[src/rtl/poci_master_pkg.sv]
// Shared POCI definitions: FSM state encoding, bus data width and the
// peripheral address map used by the leds/keys slaves.
package pk_poci;

    typedef enum logic [1:0] {
        POCI_IDLE   = 2'd0,
        POCI_SETUP  = 2'd1,
        POCI_ACCESS = 2'd2,
        POCI_RESP   = 2'd3
    } poci_state_t;

    localparam int POCI_DATA_WIDTH = 32;

    localparam logic [31:0] POCI_LEDS_BASE = 32'h0000_0000;
    localparam logic [31:0] POCI_KEYS_BASE = 32'h0000_0010;

endpackage

[src/rtl/poci_master.sv]
// POCI initiator: one valid/ready request becomes one SETUP+ACCESS transfer,
// and the result comes back on a held valid/ready response channel.
module poci_master
    import pk_poci::*;
#(
    parameter int PADDR_WIDTH = 32,
    parameter int TIMEOUT     = 1023
) (
    input  logic                       pclk,
    input  logic                       presetn,
    input  logic                       req_valid,
    output logic                       req_ready,
    input  logic                       req_write,
    input  logic [PADDR_WIDTH-1:0]     req_addr,
    input  logic [POCI_DATA_WIDTH-1:0] req_wdata,
    output logic                       rsp_valid,
    input  logic                       rsp_ready,
    output logic [POCI_DATA_WIDTH-1:0] rsp_rdata,
    output logic                       rsp_err,
    output logic                       rsp_timeout,
    output logic [PADDR_WIDTH-1:0]     paddr,
    output logic                       pwrite,
    output logic                       psel,
    output logic                       penable,
    output logic [POCI_DATA_WIDTH-1:0] pwdata,
    input  logic [POCI_DATA_WIDTH-1:0] prdata,
    input  logic                       pready,
    input  logic                       pslverr,
    output logic [1:0]                 dbg_state
);

    // Handshake rule for both channels: a beat transfers on the pclk edge where
    // valid and ready are both 1; the source holds its payload until then.

    localparam int CW = (TIMEOUT > 0) ? $clog2(TIMEOUT + 1) : 1;
    localparam logic [CW-1:0] CNT_LAST = (TIMEOUT > 0) ? CW'(TIMEOUT - 1) : '0;

    poci_state_t                state, nxt_state;
    logic [CW-1:0]              cnt, nxt_cnt;
    logic                       nxt_req_ready, nxt_rsp_valid, nxt_rsp_err, nxt_rsp_timeout;
    logic [POCI_DATA_WIDTH-1:0] nxt_rsp_rdata, nxt_pwdata;
    logic [PADDR_WIDTH-1:0]     nxt_paddr;
    logic                       nxt_pwrite, nxt_psel, nxt_penable;

    assign dbg_state = state;

    always_ff @(posedge pclk) begin
        if (!presetn) begin
            state       <= POCI_IDLE;
            cnt         <= '0;
            req_ready   <= 1'b1;
            rsp_valid   <= 1'b0;
            rsp_rdata   <= '0;
            rsp_err     <= 1'b0;
            rsp_timeout <= 1'b0;
            paddr       <= '0;
            pwrite      <= 1'b0;
            pwdata      <= '0;
            psel        <= 1'b0;
            penable     <= 1'b0;
        end else begin
            state       <= nxt_state;
            cnt         <= nxt_cnt;
            req_ready   <= nxt_req_ready;
            rsp_valid   <= nxt_rsp_valid;
            rsp_rdata   <= nxt_rsp_rdata;
            rsp_err     <= nxt_rsp_err;
            rsp_timeout <= nxt_rsp_timeout;
            paddr       <= nxt_paddr;
            pwrite      <= nxt_pwrite;
            pwdata      <= nxt_pwdata;
            psel        <= nxt_psel;
            penable     <= nxt_penable;
        end
    end

    always_comb begin
        nxt_state       = state;
        nxt_cnt         = cnt;
        nxt_req_ready   = req_ready;
        nxt_rsp_valid   = rsp_valid;
        nxt_rsp_rdata   = rsp_rdata;
        nxt_rsp_err     = rsp_err;
        nxt_rsp_timeout = rsp_timeout;
        nxt_paddr       = paddr;
        nxt_pwrite      = pwrite;
        nxt_pwdata      = pwdata;
        nxt_psel        = psel;
        nxt_penable     = penable;

        case (state)
            POCI_IDLE: begin
                if (req_valid) begin
                    nxt_paddr     = req_addr;
                    nxt_pwrite    = req_write;
                    nxt_pwdata    = req_wdata;
                    nxt_psel      = 1'b1;
                    nxt_req_ready = 1'b0;
                    nxt_state     = POCI_SETUP;
                end
            end
            POCI_SETUP: begin
                nxt_penable = 1'b1;
                nxt_cnt     = '0;
                nxt_state   = POCI_ACCESS;
            end
            POCI_ACCESS: begin
                // pready is tested first so a completion beats a same-edge timeout.
                if (pready) begin
                    nxt_rsp_rdata   = pwrite ? '0 : prdata;
                    nxt_rsp_err     = pslverr;
                    nxt_rsp_timeout = 1'b0;
                    nxt_rsp_valid   = 1'b1;
                    nxt_psel        = 1'b0;
                    nxt_penable     = 1'b0;
                    nxt_state       = POCI_RESP;
                end else if (TIMEOUT != 0 && cnt == CNT_LAST) begin
                    nxt_rsp_rdata   = '0;
                    nxt_rsp_err     = 1'b0;
                    nxt_rsp_timeout = 1'b1;
                    nxt_rsp_valid   = 1'b1;
                    nxt_psel        = 1'b0;
                    nxt_penable     = 1'b0;
                    nxt_state       = POCI_RESP;
                end else if (TIMEOUT != 0) begin
                    nxt_cnt = cnt + CW'(1);
                end
            end
            POCI_RESP: begin
                if (rsp_ready) begin
                    nxt_rsp_valid = 1'b0;
                    nxt_req_ready = 1'b1;
                    nxt_state     = POCI_IDLE;
                end
            end
            default: nxt_state = POCI_IDLE;
        endcase
    end

endmodule

[config.mk]
export PLATFORM = asap7
export DESIGN_NAME = poci_master
export DESIGN_NICKNAME = d
export VERILOG_FILES = /design/src/rtl/poci_master_pkg.sv /design/src/rtl/poci_master.sv
export SDC_FILE = /design/constraint.sdc
export NUM_CORES = 1
export LEC_CHECK = 0
export ABC_AREA = 1
export BUFFER_PORTS_ARGS = -buffer_cell BUFx2_ASAP7_75t_R
export CORE_ASPECT_RATIO = 1.2
export CORE_MARGIN = 1
export CORE_UTILIZATION = 52
export CORNER = TC
export DETAILED_ROUTE_END_ITERATION = 8
export PLACE_DENSITY = 0.78
export SLEW_MARGIN = 10
export SYNTH_ARGS = -nofsm -noshare
export SYNTH_HDL_FRONTEND = slang
export SYNTH_SLANG_ARGS = --single-unit
[constraint.sdc]
# times in ps, capacitances in fF
create_clock -name pclk -period 315 [get_ports pclk]
set_clock_uncertainty 20 [all_clocks]
set_input_delay 31.5 -clock pclk [delete_from_list [all_inputs] [get_ports pclk]]
set_output_delay 31.5 -clock pclk [all_outputs]
set_load 0.5 [all_outputs]
==> run_summary.xml, run 1 <==
<?xml version="1.0" encoding="UTF-8"?>
<metrics>
  <group name="die">
    <metric name="ioPinCount" unit="">208</metric>
    <metric name="floorplan.die.height" unit="um">15.33</metric>
    <metric name="die_width" unit="um">13.11</metric>
    <metric name="placeableCoreArea" unit="um2">146.5</metric>
    <metric name="core.rowCount" unit="">49</metric>
    <metric name="initial_core_util" unit="">0.5254</metric>
    <metric name="fp.dieArea" unit="um2">200.8</metric>
  </group>
  <group name="timing">
    <metric name="tightestPinTransition" unit="ps">140.5</metric>
    <metric name="final-hold-violation-count" unit="">0</metric>
    <metric name="setup_violators_final" unit="">1</metric>
    <metric name="final_min_period_over_clock_period" unit="">1.000</metric>
    <metric name="finalSetupTns" unit="ps">-0.02584</metric>
    <metric name="timing.final.max_slew_violations" unit="">0</metric>
    <metric name="finalWorstSetupSlack" unit="ps">-0.02584</metric>
    <metric name="rsz0062_at_grt" unit="">no</metric>
    <metric name="worst_hold_slack" unit="ps">2.064</metric>
    <metric name="final_period_minus_worst_setup_slack" unit="ps">315.0</metric>
    <metric name="timing.max_slew.rel_slack" unit="">0.5610</metric>
    <metric name="clock.fmax" unit="MHz">3174</metric>
  </group>
  <group name="clock_network">
    <metric name="cts_made_buffers" unit="">17</metric>
    <metric name="clock_path_buffers" unit="">2</metric>
    <metric name="post_cts_resize_count" unit="">0</metric>
    <metric name="tritoncts" unit="">built</metric>
    <metric name="insertion_delay" unit="ps">84</metric>
    <metric name="root_buffer" unit="">BUFx4</metric>
    <metric name="cts_setup_buffers" unit="">0</metric>
    <metric name="tritoncts_num_sinks" unit="">115</metric>
    <metric name="cts.htree.levels" unit="">4</metric>
    <metric name="clkSlewWorstSetupHoldPaths" unit="ps">14</metric>
    <metric name="cts.hold.buffers_added" unit="">189</metric>
  </group>
  <group name="final_layout">
    <metric name="most_common_cell_after_layout_fill_and_taps_aside" unit="">BUFx2</metric>
    <metric name="n_antenna_cell" unit="">0</metric>
    <metric name="final_nets" unit="">1207</metric>
    <metric name="postLayoutCellArea" unit="um2">118.7</metric>
    <metric name="area.growth.synth_to_final" unit="%">54.28</metric>
    <metric name="mostFrequentLayoutCells" unit="">BUFx2, OA21x2, INVx1</metric>
    <metric name="fraction_of_final_layout_cells_sized_beyond_drive_strength_1" unit="">0.6124</metric>
    <metric name="num-fill-cells" unit="">500</metric>
  </group>
  <group name="worst_hold_path">
    <metric name="timing.hold.worst.class" unit="">input pin to flip-flop</metric>
  </group>
  <group name="power">
    <metric name="post-layout-total-power" unit="mW">1.337</metric>
    <metric name="p_per_area" unit="nW/um2">11260</metric>
    <metric name="leakagePower" unit="nW">112.8</metric>
    <metric name="ir_drop" unit="uV">5844</metric>
  </group>
  <group name="global_routing">
    <metric name="use_m3" unit="">0.2598</metric>
    <metric name="grt_use_total" unit="">0.1300</metric>
    <metric name="via_count_of_the_first_global_routing_pass" unit="">6981</metric>
    <metric name="gr-total-overflow" unit="">0</metric>
    <metric name="grt_pass1_wl" unit="um">3304</metric>
    <metric name="busiest_layer" unit="">M2</metric>
    <metric name="grt.m2_usage" unit="">0.2640</metric>
    <metric name="global_route.usage.m4" unit="">0.07356</metric>
    <metric name="maximum_number_of_pins_on_one_net_before_global_route_repair" unit="">73</metric>
  </group>
  <group name="placed_design">
    <metric name="gpl.final_weighted_congestion" unit="">0.5707</metric>
    <metric name="buffer_ports.inserted" unit="">207</metric>
    <metric name="dp_hpwl" unit="um">1222</metric>
    <metric name="post_dp_cell_area" unit="um2">92.74</metric>
  </group>
  <group name="route">
    <metric name="dr_total_vias" unit="">7627</metric>
    <metric name="drcViolationCount" unit="">0</metric>
    <metric name="antenna_violating_nets_post_route" unit="">0</metric>
    <metric name="drt_first_pass_iters" unit="">4</metric>
    <metric name="drt_wl_total" unit="um">2364</metric>
    <metric name="detailedRoute.firstIterationViolations" unit="">124</metric>
    <metric name="post_drt_via_cell_ratio" unit="">6.277</metric>
    <metric name="route.detailed.wl_per_inst" unit="um">1.946</metric>
  </group>
  <group name="synth">
    <metric name="syn_area" unit="um2">76.95</metric>
    <metric name="synth_seq_area_share" unit="">0.4358</metric>
    <metric name="yosysWarningCount" unit="">1</metric>
    <metric name="synthesized_netlist_cell_count" unit="">626</metric>
    <metric name="synth_nets" unit="">729</metric>
    <metric name="avg_cell_area_syn" unit="um2">0.1229</metric>
    <metric name="yosys.cell_types.count" unit="">25</metric>
    <metric name="synth_seq_cells" unit="">115</metric>
  </group>
  <group name="critical_path">
    <metric name="setup.worst_path.class" unit="">flip-flop to flip-flop</metric>
    <metric name="critical_path.endpoint_type" unit="">flip-flop</metric>
    <metric name="critPathMaxFanout" unit="">65</metric>
    <metric name="arrival" unit="ps">365</metric>
    <metric name="cp-start-kind" unit="">flip-flop</metric>
    <metric name="worst-endpoint-required" unit="ps">365</metric>
  </group>
  <group name="status">
    <metric name="run_status" unit="">finished with violations</metric>
    <metric name="failed_checks" unit="">negative setup slack</metric>
  </group>
  <group name="job">
    <metric name="drv.max_cap_violation_count" unit="">0</metric>
  </group>
</metrics>
[layout make-up]
type / instances / area (um2) / share of cell area
Inverter: 127 / 5.701 / 0.04802
Sequential cell: 115 / 33.53 / 0.2825
Timing Repair Buffer: 502 / 37.09 / 0.3124
Clock inverter: 10 / 0.8456 / 0.007123
Clock buffer: 22 / 4.359 / 0.03672
Tap cell: 98 / 2.858 / 0.02407
Multi-Input combinational cell: 341 / 34.34 / 0.2892
[per-stage QoR]
step                  util  setup WS [ps]  std cells
global placement    0.6333          23.94        898
detailed placement  0.6333          19.95        898
finish              0.8107       -0.02584       1215
CTS                 0.7629          22.29       1119
floorplan                -          44.96        626
global route        0.8107          1.565       1215
[Yosys cell counts, drive strengths merged]
| cell type | n | area [um2] |
|---|---|---|
| OA21 | 133 | 13.57 |
| INV | 127 | 5.686 |
| DFFHQN | 115 | 33.53 |
| AOI21 | 46 | 5.365 |
| BUF | 43 | 3.397 |
| NAND2 | 42 | 3.674 |
| AO21 | 35 | 3.062 |
| AND3 | 34 | 2.989 |
| NOR2 | 21 | 2.070 |
| OAI21 | 16 | 1.866 |
| AND2 | 4 | 0.3499 |
| NAND3 | 2 | 0.3208 |
| NOR3 | 2 | 0.3208 |
| OR3 | 2 | 0.1750 |
| OAI22 | 1 | 0.1458 |
| OR4 | 1 | 0.1021 |
| XNOR2 | 1 | 0.1604 |
| XOR2 | 1 | 0.1604 |
[sequential cells by signal (all words and copies together) (netlist names), 2 cells and up]
register and cells:
paddr 32, pwdata 32, rsp_rdata 32, cnt 10, dbg_state 2
[layer usage]
metal | wire length, um | up-vias
M1 | - | 2949
M2 | 734 | 3942
M3 | 1183 | 610
M4 | 344 | 126
M5 | 102 | 0
M6 | 0 | 0
M7 | 0 | -
[where the power goes]
group / switching [mW] / internal [mW] / total [mW]
clock network: 0.199 / 0.300 / 0.499
registers: 0.0163 / 0.488 / 0.505
logic: 0.151 / 0.182 / 0.333
[kinds of logic after synthesis]
| logic type | share of synthesized area |
|---|---|
| buffers and inverters | 0.1180 |
| AOI/OAI and AO/OA | 0.3121 |
| DFF | 0.4358 |
| and+or+nand+nor | 0.1300 |
| xor gates and xnor gates | 0.004168 |
[worst max-delay path: stages, from the launching register on]
cell,delay [ps]
DFFHQNx1,79
NAND2x1,24
NOR2x1,24
BUFx6f,43
OA21x2,43
OA21x2,23
BUFx2,19
[final timing paths]
kind | from | to | slack [ps] | cells past startpoint
worst max-delay path | dbg_state[1] | pwdata[14] | -0.03 | 6
worst min register to register | rsp_valid | rsp_valid | 35 | 1
worst max register to register | dbg_state[1] | pwdata[14] | -0.03 | 6
worst min-delay path | prdata[24] | rsp_rdata[24] | 2 | 6
(Power assumes the default switching activity.)
==> run 2, diff against run 1 <==
Settings changed: CORE_ASPECT_RATIO 1.2 to unset, PLACE_DENSITY 0.78 to 0.82.
==> run_summary.xml, run 2 (synthesis gave the netlist of run 1 again) <==
<?xml version="1.0" encoding="UTF-8"?>
<metrics>
  <group name="clock_network">
    <metric name="root_buffer" unit="">BUFx4</metric>
    <metric name="cts_setup_buffers" unit="">0</metric>
    <metric name="cts.hold.buffers_added" unit="">186</metric>
    <metric name="insertion_delay" unit="ps">83</metric>
    <metric name="clock_path_buffers" unit="">2</metric>
    <metric name="tritoncts_num_sinks" unit="">115</metric>
    <metric name="tritoncts" unit="">built</metric>
    <metric name="post_cts_resize_count" unit="">0</metric>
    <metric name="cts_made_buffers" unit="">17</metric>
    <metric name="cts.htree.levels" unit="">4</metric>
    <metric name="clkSlewWorstSetupHoldPaths" unit="ps">14</metric>
  </group>
  <group name="power">
    <metric name="ir_drop" unit="uV">4441</metric>
    <metric name="p_per_area" unit="nW/um2">11520</metric>
    <metric name="post-layout-total-power" unit="mW">1.361</metric>
    <metric name="leakagePower" unit="nW">112.8</metric>
  </group>
  <group name="die">
    <metric name="placeableCoreArea" unit="um2">143.7</metric>
    <metric name="ioPinCount" unit="">208</metric>
    <metric name="floorplan.die.height" unit="um">14.16</metric>
    <metric name="die_width" unit="um">14.16</metric>
    <metric name="core.rowCount" unit="">44</metric>
    <metric name="fp.dieArea" unit="um2">200.6</metric>
    <metric name="initial_core_util" unit="">0.5355</metric>
  </group>
  <group name="final_layout">
    <metric name="mostFrequentLayoutCells" unit="">BUFx2, OA21x2, INVx1</metric>
    <metric name="postLayoutCellArea" unit="um2">118.2</metric>
    <metric name="most_common_cell_after_layout_fill_and_taps_aside" unit="">BUFx2</metric>
    <metric name="reg.largest.list" unit="">paddr (32), pwdata (32), rsp_rdata (32)</metric>
    <metric name="final_nets" unit="">1201</metric>
    <metric name="n_antenna_cell" unit="">0</metric>
    <metric name="area.growth.synth_to_final" unit="%">53.56</metric>
    <metric name="fraction_of_final_layout_cells_sized_beyond_drive_strength_1" unit="">0.6092</metric>
  </group>
  <group name="job">
    <metric name="drv.max_cap_violation_count" unit="">0</metric>
  </group>
  <group name="worst_hold_path">
    <metric name="whs_path_depth" unit="">6</metric>
    <metric name="min_to" unit="">rsp_rdata[10]</metric>
    <metric name="timing.hold.worst.class" unit="">input pin to flip-flop</metric>
    <metric name="hold_start" unit="">prdata[10]</metric>
  </group>
  <group name="route">
    <metric name="drcViolationCount" unit="">0</metric>
    <metric name="drt_wl_total" unit="um">2500</metric>
    <metric name="drt_first_pass_iters" unit="">4</metric>
    <metric name="antenna_violating_nets_post_route" unit="">0</metric>
    <metric name="route.detailed.wl_per_inst" unit="um">2.090</metric>
    <metric name="post_drt_via_cell_ratio" unit="">6.523</metric>
    <metric name="detailedRoute.firstIterationViolations" unit="">186</metric>
    <metric name="dr_total_vias" unit="">7801</metric>
  </group>
  <group name="global_routing">
    <metric name="grt_use_total" unit="">0.1374</metric>
    <metric name="via_count_of_the_first_global_routing_pass" unit="">7022</metric>
    <metric name="grt_pass1_wl" unit="um">3466</metric>
    <metric name="gr-total-overflow" unit="">0</metric>
    <metric name="maximum_number_of_pins_on_one_net_before_global_route_repair" unit="">66</metric>
  </group>
  <group name="timing">
    <metric name="final_period_minus_worst_setup_slack" unit="ps">324.9</metric>
    <metric name="finalWorstSetupSlack" unit="ps">-9.926</metric>
    <metric name="finalSetupTns" unit="ps">-150.6</metric>
    <metric name="tightestPinTransition" unit="ps">131.5</metric>
    <metric name="clock.fmax" unit="MHz">3078</metric>
    <metric name="setup_violators_final" unit="">30</metric>
    <metric name="worst_hold_slack" unit="ps">2.458</metric>
    <metric name="final_min_period_over_clock_period" unit="">1.032</metric>
    <metric name="timing.final.max_slew_violations" unit="">0</metric>
    <metric name="timing.max_slew.rel_slack" unit="">0.5889</metric>
    <metric name="final-hold-violation-count" unit="">0</metric>
  </group>
  <group name="placed_design">
    <metric name="gpl.final_weighted_congestion" unit="">0.5703</metric>
    <metric name="buffer_ports.inserted" unit="">207</metric>
    <metric name="place_ws" unit="ps">18.85</metric>
    <metric name="dp_hpwl" unit="um">1255</metric>
    <metric name="post_dp_cell_area" unit="um2">92.66</metric>
  </group>
  <group name="critical_path">
    <metric name="setup.worst_path.class" unit="">flip-flop to flip-flop</metric>
    <metric name="worst-endpoint-required" unit="ps">365</metric>
    <metric name="cp-start-kind" unit="">flip-flop</metric>
    <metric name="arrival" unit="ps">374</metric>
    <metric name="worstReg2RegEnd" unit="">pwdata[3]</metric>
    <metric name="number_of_cells_traversed_by_the_worst_register_to_register_path" unit="">6</metric>
    <metric name="critPathMaxFanout" unit="">65</metric>
    <metric name="r2r_setup_slk" unit="ps">-10</metric>
    <metric name="critical_path.reg2reg.startpoint" unit="">dbg_state[1]</metric>
    <metric name="critical_path.endpoint_type" unit="">flip-flop</metric>
  </group>
  <group name="status">
    <metric name="run_status" unit="">finished with violations</metric>
    <metric name="failed_checks" unit="">negative setup slack</metric>
  </group>
</metrics>
## run 2: changes by cell type in the layout (fill, tap and decap cells not counted), sizes merged
cell / before / now
BUF: 524 / 525
INV: 137 / 127
## run 2: layout make-up
cell class	instances	area, um2
multi-input combinational	341	34.34
fill	530	25.53
inverter	127	5.701
tap	88	2.566
clock buffer	29	5.395
sequential	115	33.53
timing repair buffer	496	36.64
## run 2: worst max-delay path by stage
stage / start / depth (start not counted) / slack, ps / to
finish: dbg_state[1] / 6 / -10 / pwdata[3]
global placement: dbg_state[0] / 6 / 24 / cnt[0]
detailed placement: dbg_state[0] / 6 / 19 / cnt[0]
floorplan: cnt[0] / 7 / 45 / dbg_state[0]
global route: dbg_state[1] / 6 / -5 / pwdata[3]
CTS: dbg_state[0] / 6 / 19 / cnt[0]
## run 2: per-stage QoR
| stage | std cells | utilization |
|---|---|---|
| after floorplan | 626 | - |
| after detailed placement | 891 | 0.6448 |
| final | 1196 | 0.8223 |
| after global routing | 1196 | 0.8223 |
| after CTS | 1106 | 0.7767 |
| after global placement | 891 | 0.6448 |
## run 2: power breakdown
group / total [mW] / leakage (nW) / switching [mW] / internal (mW)
Clock: 0.521 / 7.90 / 0.175 / 0.345
Combinational: 0.335 / 79.2 / 0.153 / 0.181
Sequential: 0.505 / 25.7 / 0.0159 / 0.489
## run 2: critical path: stages (launching register included)
cell      delay, ps
DFFHQNx1         79
NAND2x1          26
NOR2x1           26
BUFx6f           38
OA21x2           45
OA21x2           23
BUFx2            18
## run 2: routing by layer
| metal | track usage | wire (um) | vias to the layer above | share of wire |
|---|---|---|---|---|
| M7 | 0.002029 | 0 | - | 0 |
| M4 | 0.07895 | 395 | 137 | 0.16 |
| M2 | 0.2753 | 761 | 3980 | 0.30 |
| M3 | 0.2711 | 1210 | 748 | 0.48 |
| M1 | - | - | 2934 | - |
| M5 | 0.04666 | 131 | 2 | 0.052 |
| M6 | 0.0006549 | 0 | 0 | 0 |
